### src/rtl/mem_port_arbiter.sv
// Arbitrates one single-port, fixed-latency memory between IF fetch and ME load/store.
// ME wins ties; one access in flight at a time; memory strobe and acks are registered.
module mem_port_arbiter #(
    parameter int unsigned MEM_LAT = 2,
    parameter int unsigned AW      = 32,
    parameter int unsigned DW      = 32
) (
    input  logic          clock,
    input  logic          reset_0,
    input  logic          i_req,
    input  logic [AW-1:0] i_addr,
    input  logic          i_flush,
    output logic          i_ack,
    output logic [DW-1:0] i_rdata,
    input  logic          d_req,
    input  logic          d_we,
    input  logic [AW-1:0] d_addr,
    input  logic [DW-1:0] d_wdata,
    output logic          d_ack,
    output logic [DW-1:0] d_rdata,
    output logic          stall_if,
    output logic          stall_me,
    output logic          mem_en,
    output logic          mem_we,
    output logic [AW-1:0] mem_addr,
    output logic [DW-1:0] mem_wdata,
    input  logic [DW-1:0] mem_rdata
);
    // MEM_LAT is legal in 1..15, so a 4-bit down-counter covers it.
    localparam int unsigned CW = 4;

    typedef enum logic [1:0] {IDLE, ISSUE, WAIT, DONE} state_t;
    typedef enum logic [1:0] {OWN_NONE, OWN_I, OWN_D} owner_t;

    state_t        state, state_n;
    owner_t        owner, owner_n;
    logic [CW-1:0] cnt, cnt_n;
    logic          cancel, cancel_n;
    logic          mem_en_n, mem_we_n, i_ack_n, d_ack_n;
    logic [AW-1:0] mem_addr_n;
    logic [DW-1:0] mem_wdata_n, i_rdata_n, d_rdata_n;
    logic          flush_hit;

    // A flush only cancels an access that IF currently owns.
    assign flush_hit = (owner == OWN_I) && i_flush && ((state == ISSUE) || (state == WAIT));

    assign stall_if = i_req & ~i_ack & ~i_flush;
    assign stall_me = d_req & ~d_ack;

    // Next-state and next-output logic.
    always_comb begin
        state_n     = state;
        owner_n     = owner;
        cnt_n       = cnt;
        cancel_n    = cancel;
        mem_en_n    = 1'b0;
        mem_we_n    = mem_we;
        mem_addr_n  = mem_addr;
        mem_wdata_n = mem_wdata;
        i_ack_n     = 1'b0;
        d_ack_n     = 1'b0;
        i_rdata_n   = i_rdata;
        d_rdata_n   = d_rdata;

        case (state)
            IDLE: begin
                if (d_req) begin
                    owner_n     = OWN_D;
                    mem_en_n    = 1'b1;
                    mem_we_n    = d_we;
                    mem_addr_n  = d_addr;
                    mem_wdata_n = d_wdata;
                    state_n     = ISSUE;
                end else if (i_req && !i_flush) begin
                    owner_n    = OWN_I;
                    mem_en_n   = 1'b1;
                    mem_we_n   = 1'b0;
                    mem_addr_n = i_addr;
                    state_n    = ISSUE;
                end
            end
            ISSUE: begin
                cnt_n   = CW'(MEM_LAT);
                state_n = WAIT;
                if (flush_hit) cancel_n = 1'b1;
            end
            WAIT: begin
                if (flush_hit) cancel_n = 1'b1;
                if (cnt == CW'(1)) begin
                    state_n = DONE;
                    if (owner == OWN_D) begin
                        d_ack_n = 1'b1;
                        if (!mem_we) d_rdata_n = mem_rdata;
                    end else if ((owner == OWN_I) && !cancel && !i_flush) begin
                        i_ack_n   = 1'b1;
                        i_rdata_n = mem_rdata;
                    end
                end else begin
                    cnt_n = cnt - CW'(1);
                end
            end
            DONE: begin
                // No re-arbitration here: the acked requester still shows req.
                state_n  = IDLE;
                owner_n  = OWN_NONE;
                cancel_n = 1'b0;
            end
            default: state_n = IDLE;
        endcase
    end

    // State and registered outputs.
    always_ff @(posedge clock) begin
        if (reset_0) begin
            state     <= IDLE;
            owner     <= OWN_NONE;
            cnt       <= '0;
            cancel    <= 1'b0;
            mem_en    <= 1'b0;
            mem_we    <= 1'b0;
            mem_addr  <= '0;
            mem_wdata <= '0;
            i_ack     <= 1'b0;
            d_ack     <= 1'b0;
            i_rdata   <= '0;
            d_rdata   <= '0;
        end else begin
            state     <= state_n;
            owner     <= owner_n;
            cnt       <= cnt_n;
            cancel    <= cancel_n;
            mem_en    <= mem_en_n;
            mem_we    <= mem_we_n;
            mem_addr  <= mem_addr_n;
            mem_wdata <= mem_wdata_n;
            i_ack     <= i_ack_n;
            d_ack     <= d_ack_n;
            i_rdata   <= i_rdata_n;
            d_rdata   <= d_rdata_n;
        end
    end

endmodule

### config.mk
export PLATFORM = asap7
export DESIGN_NAME = mem_port_arbiter
export DESIGN_NICKNAME = d
export VERILOG_FILES = /design/src/rtl/mem_port_arbiter.sv
export SDC_FILE = /design/constraint.sdc
export NUM_CORES = 1
export LEC_CHECK = 0
export ABC_AREA = 1
export BUFFER_PORTS_ARGS = -buffer_cell BUFx2_ASAP7_75t_R
export CORE_MARGIN = 1
export CORE_UTILIZATION = 52
export CORNER = BC
export CTS_CLUSTER_SIZE = 8
export DETAILED_ROUTE_END_ITERATION = 10
export GPL_TIMING_DRIVEN = 1
export PLACE_DENSITY = 0.82
export SETUP_SLACK_MARGIN = 30.0
export SLEW_MARGIN = 10
export SYNTH_ARGS = -nofsm -noshare
export SYNTH_HDL_FRONTEND = slang
export SYNTH_SLANG_ARGS = --single-unit
### constraint.sdc
# times in ps, capacitances in fF
create_clock -name clock -period 240 [get_ports clock]
set_clock_uncertainty 10 [all_clocks]
set_input_delay 24 -clock clock [delete_from_list [all_inputs] [get_ports clock]]
set_output_delay 24 -clock clock [all_outputs]
set_load 1 [all_outputs]
### Word-level counts from Yosys, hierarchy flattened

Index checks and enable logic that the tools add are counted.

* bits in registers: 141
* output and inout port bits: 134
* logic and storage cells: 77

* $add $sub $neg: 1
* equality and inequality tests: 10
* mux-type cells: 18
* bitwise logic cells: 11
* reduce and logical (&&, ||, !) cells: 25

Operator list (count)
* 32-bit 2-to-1 mux: 2
* 2-bit AND reduction: 6
* 2-bit 2-to-1 mux: 4
* 1-bit inverter: 8
* 2-bit one-hot mux with 4 select lines: 1
* 4-bit one-hot mux with 2 select lines: 1
* 4-bit AND reduction: 2
* 2-bit nonzero test: 4
* 1-bit 2-to-1 mux: 7
* 2-bit equality test, second input constant: 3
* 1-bit logical AND: 5
* 2-bit by 1-bit equality test with 1-bit output, second input constant: 2
* 4-bit by 1-bit equality test with 1-bit output, second input constant: 1
* 4-bit 2-to-1 mux: 1
* 2-bit by 1-bit != test with 1-bit output, second input constant: 2
* 2-bit one-hot mux with 2 select lines: 1
* 2-bit OR reduction: 2
* 4-bit OR reduction: 1
* 4-bit by 1-bit subtractor with 4-bit output, second input constant: 1
* 1-bit bitwise AND: 3
* 3-bit != test, second input constant: 1
* 3-bit OR reduction: 1
* 1-bit logical NOT: 2
* 2-bit logical NOT: 1
* 3 further kinds: 3

### Depth between registers and ports, before layout

Gate-level depths: netlist (run 1).

* word-level depth: 5
* depth in mapped cells: 8
* mapped depth without buffers: 6

### Worst setup path after synthesis (run 1)

OpenSTA, ideal clock, no wires.

* path type: register -> register
* from: register cnt[0]
* to: register i_rdata[24]
* setup time: 13.9 ps
* arrival: 166.3 ps
* data required time: 216.1 ps
* setup slack: 49.8 ps
* cell stages (with the launch flop): 8
* period minus slack after synthesis: 190.2 ps
* cell sequence: DFFHQNx1 INVx4 NAND2x2 NOR2x2 NAND2x2 BUFx12f OAI21x1 AOI21x1

* longest elaborated chain between the ends: 2

RTL lines
* from (decl): RTL line 37 `logic [CW-1:0] cnt, cnt_n;`
* from (signal assigned): RTL line 130 `cnt <= cnt_n;`
* 4-bit by 1-bit equality test with 1-bit output: RTL line 89 `if (cnt == CW'(1)) begin`
* 4-bit AND reduction (no source line)
* to (signal assigned): RTL line 138 `i_rdata <= i_rdata_n;`
* to (decl): RTL line 14 `output logic [DW-1:0] i_rdata,`

Every way passes these cells.
A chain may end at the register's enable or synchronous reset.

### Worst setup path in the final report (run 1)

* from: register owner[1]
* to: register d_rdata[22]

* longest elaborated chain between the ends: 2

RTL lines
* from (decl): RTL line 36 `owner_t owner, owner_n;`
* from (signal assigned): RTL line 129 `owner <= owner_n;`
* 2-bit equality test: RTL line 91 `if (owner == OWN_D) begin`
* 4-bit AND reduction (no source line)
* to (signal assigned): RTL line 139 `d_rdata <= d_rdata_n;`
* to (decl): RTL line 20 `output logic [DW-1:0] d_rdata,`

Every way passes these cells.

==> results of run 1 <==
-- synthesized netlist by cell type --
library cell / n
INVx1: 143
DFFHQNx1: 141
AOI21x1: 106
OAI21x1: 101
OA21x2: 67
NAND3x1: 64
BUFx2: 41
AND2x2: 35
AO21x1: 34
NAND2x1: 12
NOR2x1: 8
BUFx12f: 6
BUFx3: 6
BUFx4f: 5
AND3x1: 4
INVx2: 4
NAND2x2: 4
BUFx6f: 2
NOR2x2: 2
OR4x1: 2
AND4x2: 1
BUFx4: 1
INVx4: 1
INVx8: 1
NOR3x2: 1
-- cells in the final DEF (no fill, tap or decap), drive strengths merged, types with 2 or more instances in the layout --
cell type / instances
AND2: 35
AND3: 4
AO21: 34
AOI21: 106
BUF: 662
DFFHQN: 141
INV: 153
NAND2: 16
NAND3: 64
NOR2: 10
OA21: 67
OAI21: 101
OR4: 2
-- worst min path at each step --
stage / startpoint / end
4_1_cts: i_addr[30] / mem_addr[30]$_SDFFE_PP0P_
5_1_grt: d_wdata[17] / mem_wdata[17]$_SDFFE_PP0P_
3_5_place_dp: mem_addr[11]$_SDFFE_PP0P_ / mem_addr[11]$_SDFFE_PP0P_
3_3_place_gp: mem_addr[14]$_SDFFE_PP0P_ / mem_addr[14]$_SDFFE_PP0P_
6_report: d_wdata[17] / mem_wdata[17]$_SDFFE_PP0P_
2_1_floorplan: d_we / mem_we$_SDFFE_PP0P_
-- power by group through the flow --
| stage | sequential, mW | clock [mW] | combinational [mW] |
|---|---|---|---|
| after floorplan | 1.05 | 0 | 0.366 |
| after global placement | 1.05 | 0 | 0.499 |
| after detailed placement | 1.05 | 0 | 0.501 |
| after CTS | 1.02 | 1.20 | 0.591 |
| after global routing | 1.03 | 1.23 | 0.681 |
| final | 1.03 | 1.20 | 0.657 |
-- sequential cells by signal (all words and copies together) (netlist names) --
signal and flops:
d_rdata 32, i_rdata 32, mem_addr 32, mem_wdata 32
cnt 4, owner 2, state 2, cancel 1
d_ack 1, i_ack 1, mem_en 1, mem_we 1
-- through the flow --
stage	area [µm²]	hold WS [ps]	setup slack, ps	cells
floorplan	105	19.2	49.8	792
global placement	124	25.8	45.6	1123
detailed placement	124	26.2	44.1	1123
CTS	148	-21.5	30.1	1390
global route	157	-0.385	22.5	1502
finish	157	2.12	14.8	1502
-- per-layer routing --
layer / wire length [µm] / up-vias
M6: 0 / 0
M5: 150 / 0
M4: 309 / 178
M2: 900 / 4933
M3: 1540 / 656
M1: - / 3744
M7: 0 / -
-- critical path, stage by stage (launching register included) --
cell and delay [ps]:
DFFHQNx1 45, INVx1 15, AND3x1 19, BUFx4f 25, NAND3x1 40, AOI21x1 10, BUFx2 19
-- logic make-up after synthesis --
| logic type | after synthesis |
|---|---|
| buffers and inverters | 210 |
| flip-flops | 141 |
| AND/OR/NAND/NOR | 133 |
| AO/OA/AOI/OAI | 308 |
-- what timing repair did --
action                                 in CTS  in global routing
setup endpoints to repair                   0                 48
endpoints found under the hold margin     134                 41
setup buffers                               0                  1
hold buffers                              235                111
resized for setup                           0                 11
-- layout make-up --
cell class / instances / area, µm²
multi-input combinational: 441 / 51.2
timing repair buffer: 635 / 47.3
fill: 748 / 41.9
sequential: 141 / 41.2
inverter: 149 / 6.74
clock buffer: 27 / 6.56
tap: 104 / 3.03
clock inverter: 5 / 0.685
==> results.yml, run 1 <==
routing:
  wire_per_inst_um: 1.93
  drtPass1Iterations: 6
  vias_per_cell: 6.33
  detail_route.iter0.violations: 125
  drc: 0
  drt_wl_total_mm: 2.90
  ant_nets: 0
  dr_total_vias: 9511
synth:
  synthTopCellsByArea: "DFFHQNx1 (39%), AOI21x1 (12%), OAI21x1 (11%)"
  syn_inst: 792
  synth-adder-area-share: 0
  synth.largest_area_cell: "DFFHQNx1"
  synth-simple-area-share: 0.161
  synth_compound_area_frac: 0.324
  ys_seq_area_frac: 0.392
  yosysWarnings: 1
  syn_area_per_cell_um2: 0.132
  syn-num-nets: 926
  ys_ff_latch: 141
  synth_xor_xnor_area_share: 0
  syn_area_um2: 105
  yosysTopAreaCellShare: 0.392
  synth_cell_type_count: 25
  synth_comb_area_leader: "compound AO/OA/AOI/OAI gates"
pwr:
  leakage_nw: 98.8
  p_sw_mw: 0.774
  p_seq_frac: 0.356
  worst_ir_drop_vdd_mv: 9.48
  p_int_mw: 2.11
  switching_share: 0.268
  power_mw: 2.88
  p_comb_frac: 0.228
  powerDensity_mw_per_mm2: 18400
  clockPowerShare: 0.416
floorplan:
  die_area_um2: 262
  core.rowCount: 52
  io_pins: 268
  initial_utilization: 0.527
  core_um2: 199
  die_w_um: 16.2
  die_y_um: 16.2
timing:
  tns_ps: 0
  setup_viol: 0
  rsz0062_at_grt: "no"
  fin_crit_ps: 225
  worst_pin_slew_ps: 198
  relSlewSlack: 0.382
  period_share: 0.938
  slew_viol_final: 0
  max_freq_ghz: 4.44
  final-hold-violation-count: 0
critical_path:
  crit_required_ps: 286
  worstReg2RegEnd: "d_rdata[22]$_SDFFE_PP0P_"
  critPathLaunchType: "flop"
  critPathCapture: "d_rdata[22]$_SDFFE_PP0P_"
  cp_max_fo: 32
  crit_type: "flop to flop"
  startpoint: "owner[1]$_SDFFE_PP0P_"
  worst_setup_path_end_kind: "flop"
  ff2ff_setup_slack_ps: 15
  critPathArrivalTime_ps: 271
  worstReg2RegStart: "owner[1]$_SDFFE_PP0P_"
  ff2ff_path_depth: 6
placement:
  globalplace.congestion: 0.548
  place_hpwl_mm: 1.68
  numPortBuffers: 267
cells_and_area:
  final_core_util: 0.789
  area_growth_pct: 49.6
  diodes: 0
  drive_gt1_frac: 0.566
  nets: 1519
clocking:
  cts_sinks: 141
  clock_path_buffers: 2
  numCtsBuffers: 17
  clock_latency_ps: 61
  cts_root_buffer: "BUFx4"
  cts_tree: "done"
  clkTransAtPathRegs_ps: 13
  htree_levels: 4
outcome:
  outcome: "finished, final reports clean"
grt:
  grt_start_max_net_pins: 73
  grt_use_m3: 0.261
  grt_pass1_vias: 8746
  grtUsagem2: 0.240
  grt_pass1_wl_mm: 4.16
  grt_util_m4: 0.0524
  grt-ovfl-total: 0
  busiest_layer: "M3"
  grt_usage: 0.122
worst_hold_path:
  hold_class: "primary input to flop"
  hold_path_depth: 5
run:
  max_cap_violations: 0
Note: power is estimated with default switching activity, not from simulation.
==> inputs of run 2 (changes only) <==
--- a/config.mk
+++ b/config.mk
@@ -8,12 +8,12 @@
 export ABC_AREA = 1
 export BUFFER_PORTS_ARGS = -buffer_cell BUFx2_ASAP7_75t_R
 export CORE_MARGIN = 1
-export CORE_UTILIZATION = 52
+export CORE_UTILIZATION = 50
 export CORNER = BC
 export CTS_CLUSTER_SIZE = 8
 export DETAILED_ROUTE_END_ITERATION = 10
 export GPL_TIMING_DRIVEN = 1
-export PLACE_DENSITY = 0.82
+export PLACE_DENSITY = 0.79
 export SETUP_SLACK_MARGIN = 30.0
 export SLEW_MARGIN = 10
 export SYNTH_ARGS = -nofsm -noshare
==> run 2 against run 1 <==
  * Non-clock buffer count rose by 2
  * Cell count increased by 0.27%
  * Core utilization down 3.3 points
  * Critical path depth increased by 2
  * Hold slack worse by 0.53 ps
  * Critical path type unchanged
  * Largest power group unchanged
==> results.yml, run 2 (synthesis gave the netlist of run 1 again) <==
cells_and_area:
  final_core_util: 0.756
  layout_common_cells: "BUFx2 (613), INVx1 (142), DFFHQNx1 (140), AOI21x1 (106), OAI21x1 (101)"
  drive_gt1_frac: 0.563
  layout_commonest_cell: "BUFx2"
  nets: 1521
  area_growth_pct: 49.0
  diodes: 0
  stdcell_area_um2: 156
placement:
  dpl_cell_area_um2: 124
  numPortBuffers: 267
  globalplace.congestion: 0.552
  place_hpwl_mm: 1.66
critical_path:
  worstReg2RegEnd: "d_rdata[12]$_SDFFE_PP0P_"
  crit_required_ps: 285
  critPathArrivalTime_ps: 250
  worst_setup_path_end_kind: "flop"
  ff2ff_path_depth: 8
  path_common_cell: "NAND2x2"
  crit_type: "flop to flop"
  cp_max_fo: 39
  ff2ff_setup_slack_ps: 35
  critPathLaunchType: "flop"
  critical-path-max-stage-delay_ps: 52
  worstReg2RegStart: "cnt[0]$_SDFFE_PP0P_"
  path_cells: "INVx4 -> NAND2x2 -> NOR2x2 -> NAND2x2 -> BUFx6f -> OAI21x1 -> AOI21x1 -> BUFx2"
  slowest_stage: "DFFHQNx2"
clocking:
  numCtsBuffers: 17
  clock_latency_ps: 63
  clkTransAtPathRegs_ps: 13
  htree_levels: 4
  cts_tree: "done"
  clock_path_buffers: 2
  cts_root_buffer: "BUFx4"
  cts_sinks: 141
floorplan:
  initial_utilization: 0.508
  die_y_um: 16.5
  die_w_um: 16.5
  core_um2: 206
  io_pins: 268
  die_area_um2: 271
  core.rowCount: 53
timing:
  relSlewSlack: 0.540
  fin_crit_ps: 205
  period_share: 0.855
  slew_viol_final: 0
  final-hold-violation-count: 0
  rsz0062_at_grt: "yes"
  setup_viol: 0
  worst_pin_slew_ps: 147
  tns_ps: 0
  max_freq_ghz: 4.88
  holdWs_ps: 1.59
grt:
  grt_start_max_net_pins: 56
  grt_usage: 0.118
  grt_pass1_wl_mm: 4.13
  grt_pass1_vias: 8814
  grt-ovfl-total: 0
pwr:
  power_mw: 2.78
  powerDensity_mw_per_mm2: 17800
  leakage_nw: 97.9
  worst_ir_drop_vdd_mv: 7.87
routing:
  m4_length_um: 315
  drt-m2-wl_um: 893
  drc: 0
  dr_total_vias: 9643
  drtPass1Iterations: 4
  drt_wl_total_mm: 2.90
  detail_route.iter0.violations: 213
  wl_m3_mm: 1.51
  vias_per_cell: 6.40
  wire_per_inst_um: 1.93
  ant_nets: 0
worst_hold_path:
  hold_class: "primary input to flop"
  hold_path_depth: 5
  min_to: "mem_wdata[28]$_SDFFE_PP0P_"
  min_from: "d_wdata[28]"
outcome:
  outcome: "finished, final reports clean"
run:
  max_cap_violations: 0
run 2: worst max path at each step:
stage,start,endpoint,slack [ps],cells after the start
2_1_floorplan,cnt[0]$_SDFFE_PP0P_,i_rdata[24]$_SDFFE_PP0P_,50,7
3_3_place_gp,state[0]$_SDFFE_PP0P_,mem_addr[27]$_SDFFE_PP0P_,43,6
3_5_place_dp,state[0]$_SDFFE_PP0P_,mem_addr[31]$_SDFFE_PP0P_,40,6
4_1_cts,owner[1]$_SDFFE_PP0P_,d_rdata[27]$_SDFFE_PP0P_,31,6
5_1_grt,cnt[0]$_SDFFE_PP0P_,d_rdata[10]$_SDFFE_PP0P_,28,8
6_report,cnt[0]$_SDFFE_PP0P_,d_rdata[12]$_SDFFE_PP0P_,35,8
run 2: repair_timing:
action | CTS | global route
setup endpoints to repair | 0 | 56
gates resized for setup | 0 | 8
hold buffers | 234 | 112
setup buffers | 0 | 2
hold endpoints to repair | 137 | 44
run 2: layer usage:
layer / vias up / track usage / share of wire
M7: - / 0 / 0
M6: 0 / 0 / 0
M5: 0 / 0.0404 / 0.063
M4: 202 / 0.0577 / 0.11
M3: 656 / 0.251 / 0.52
M2: 5036 / 0.228 / 0.31
M1: 3749 / - / -
run 2: worst max-delay path, delay by kind of cell, from the launching register on:
kind	cells	cell delay, ps
buffers and inverters	3	56
AO/OA/AOI/OAI	2	23
AND/OR/NAND/NOR	3	44
flip-flops	1	52
run 2: area by class of cell:
cell class	count	area, µm²
clock buffer	23	5.47
clock inverter	9	1.36
fill	824	50.2
inverter	149	6.75
multi-input combinational	441	50.9
sequential	141	41.1
tap	106	3.09
timing repair buffer	637	47.4
run 2: stage by stage:
step | cells | worst slack (ps)
6_report | 1506 | 34.9
5_1_grt | 1506 | 28.2
4_1_cts | 1392 | 31.4
3_5_place_dp | 1126 | 40.3
3_3_place_gp | 1126 | 43.5
2_1_floorplan | 792 | 49.8
run 2: power by group:
group | internal [mW] | switching [mW] | total (mW)
registers | 0.982 | 0.0417 | 1.02
logic | 0.323 | 0.331 | 0.654
clock network | 0.682 | 0.415 | 1.10
total | 1.99 | 0.787 | 2.78
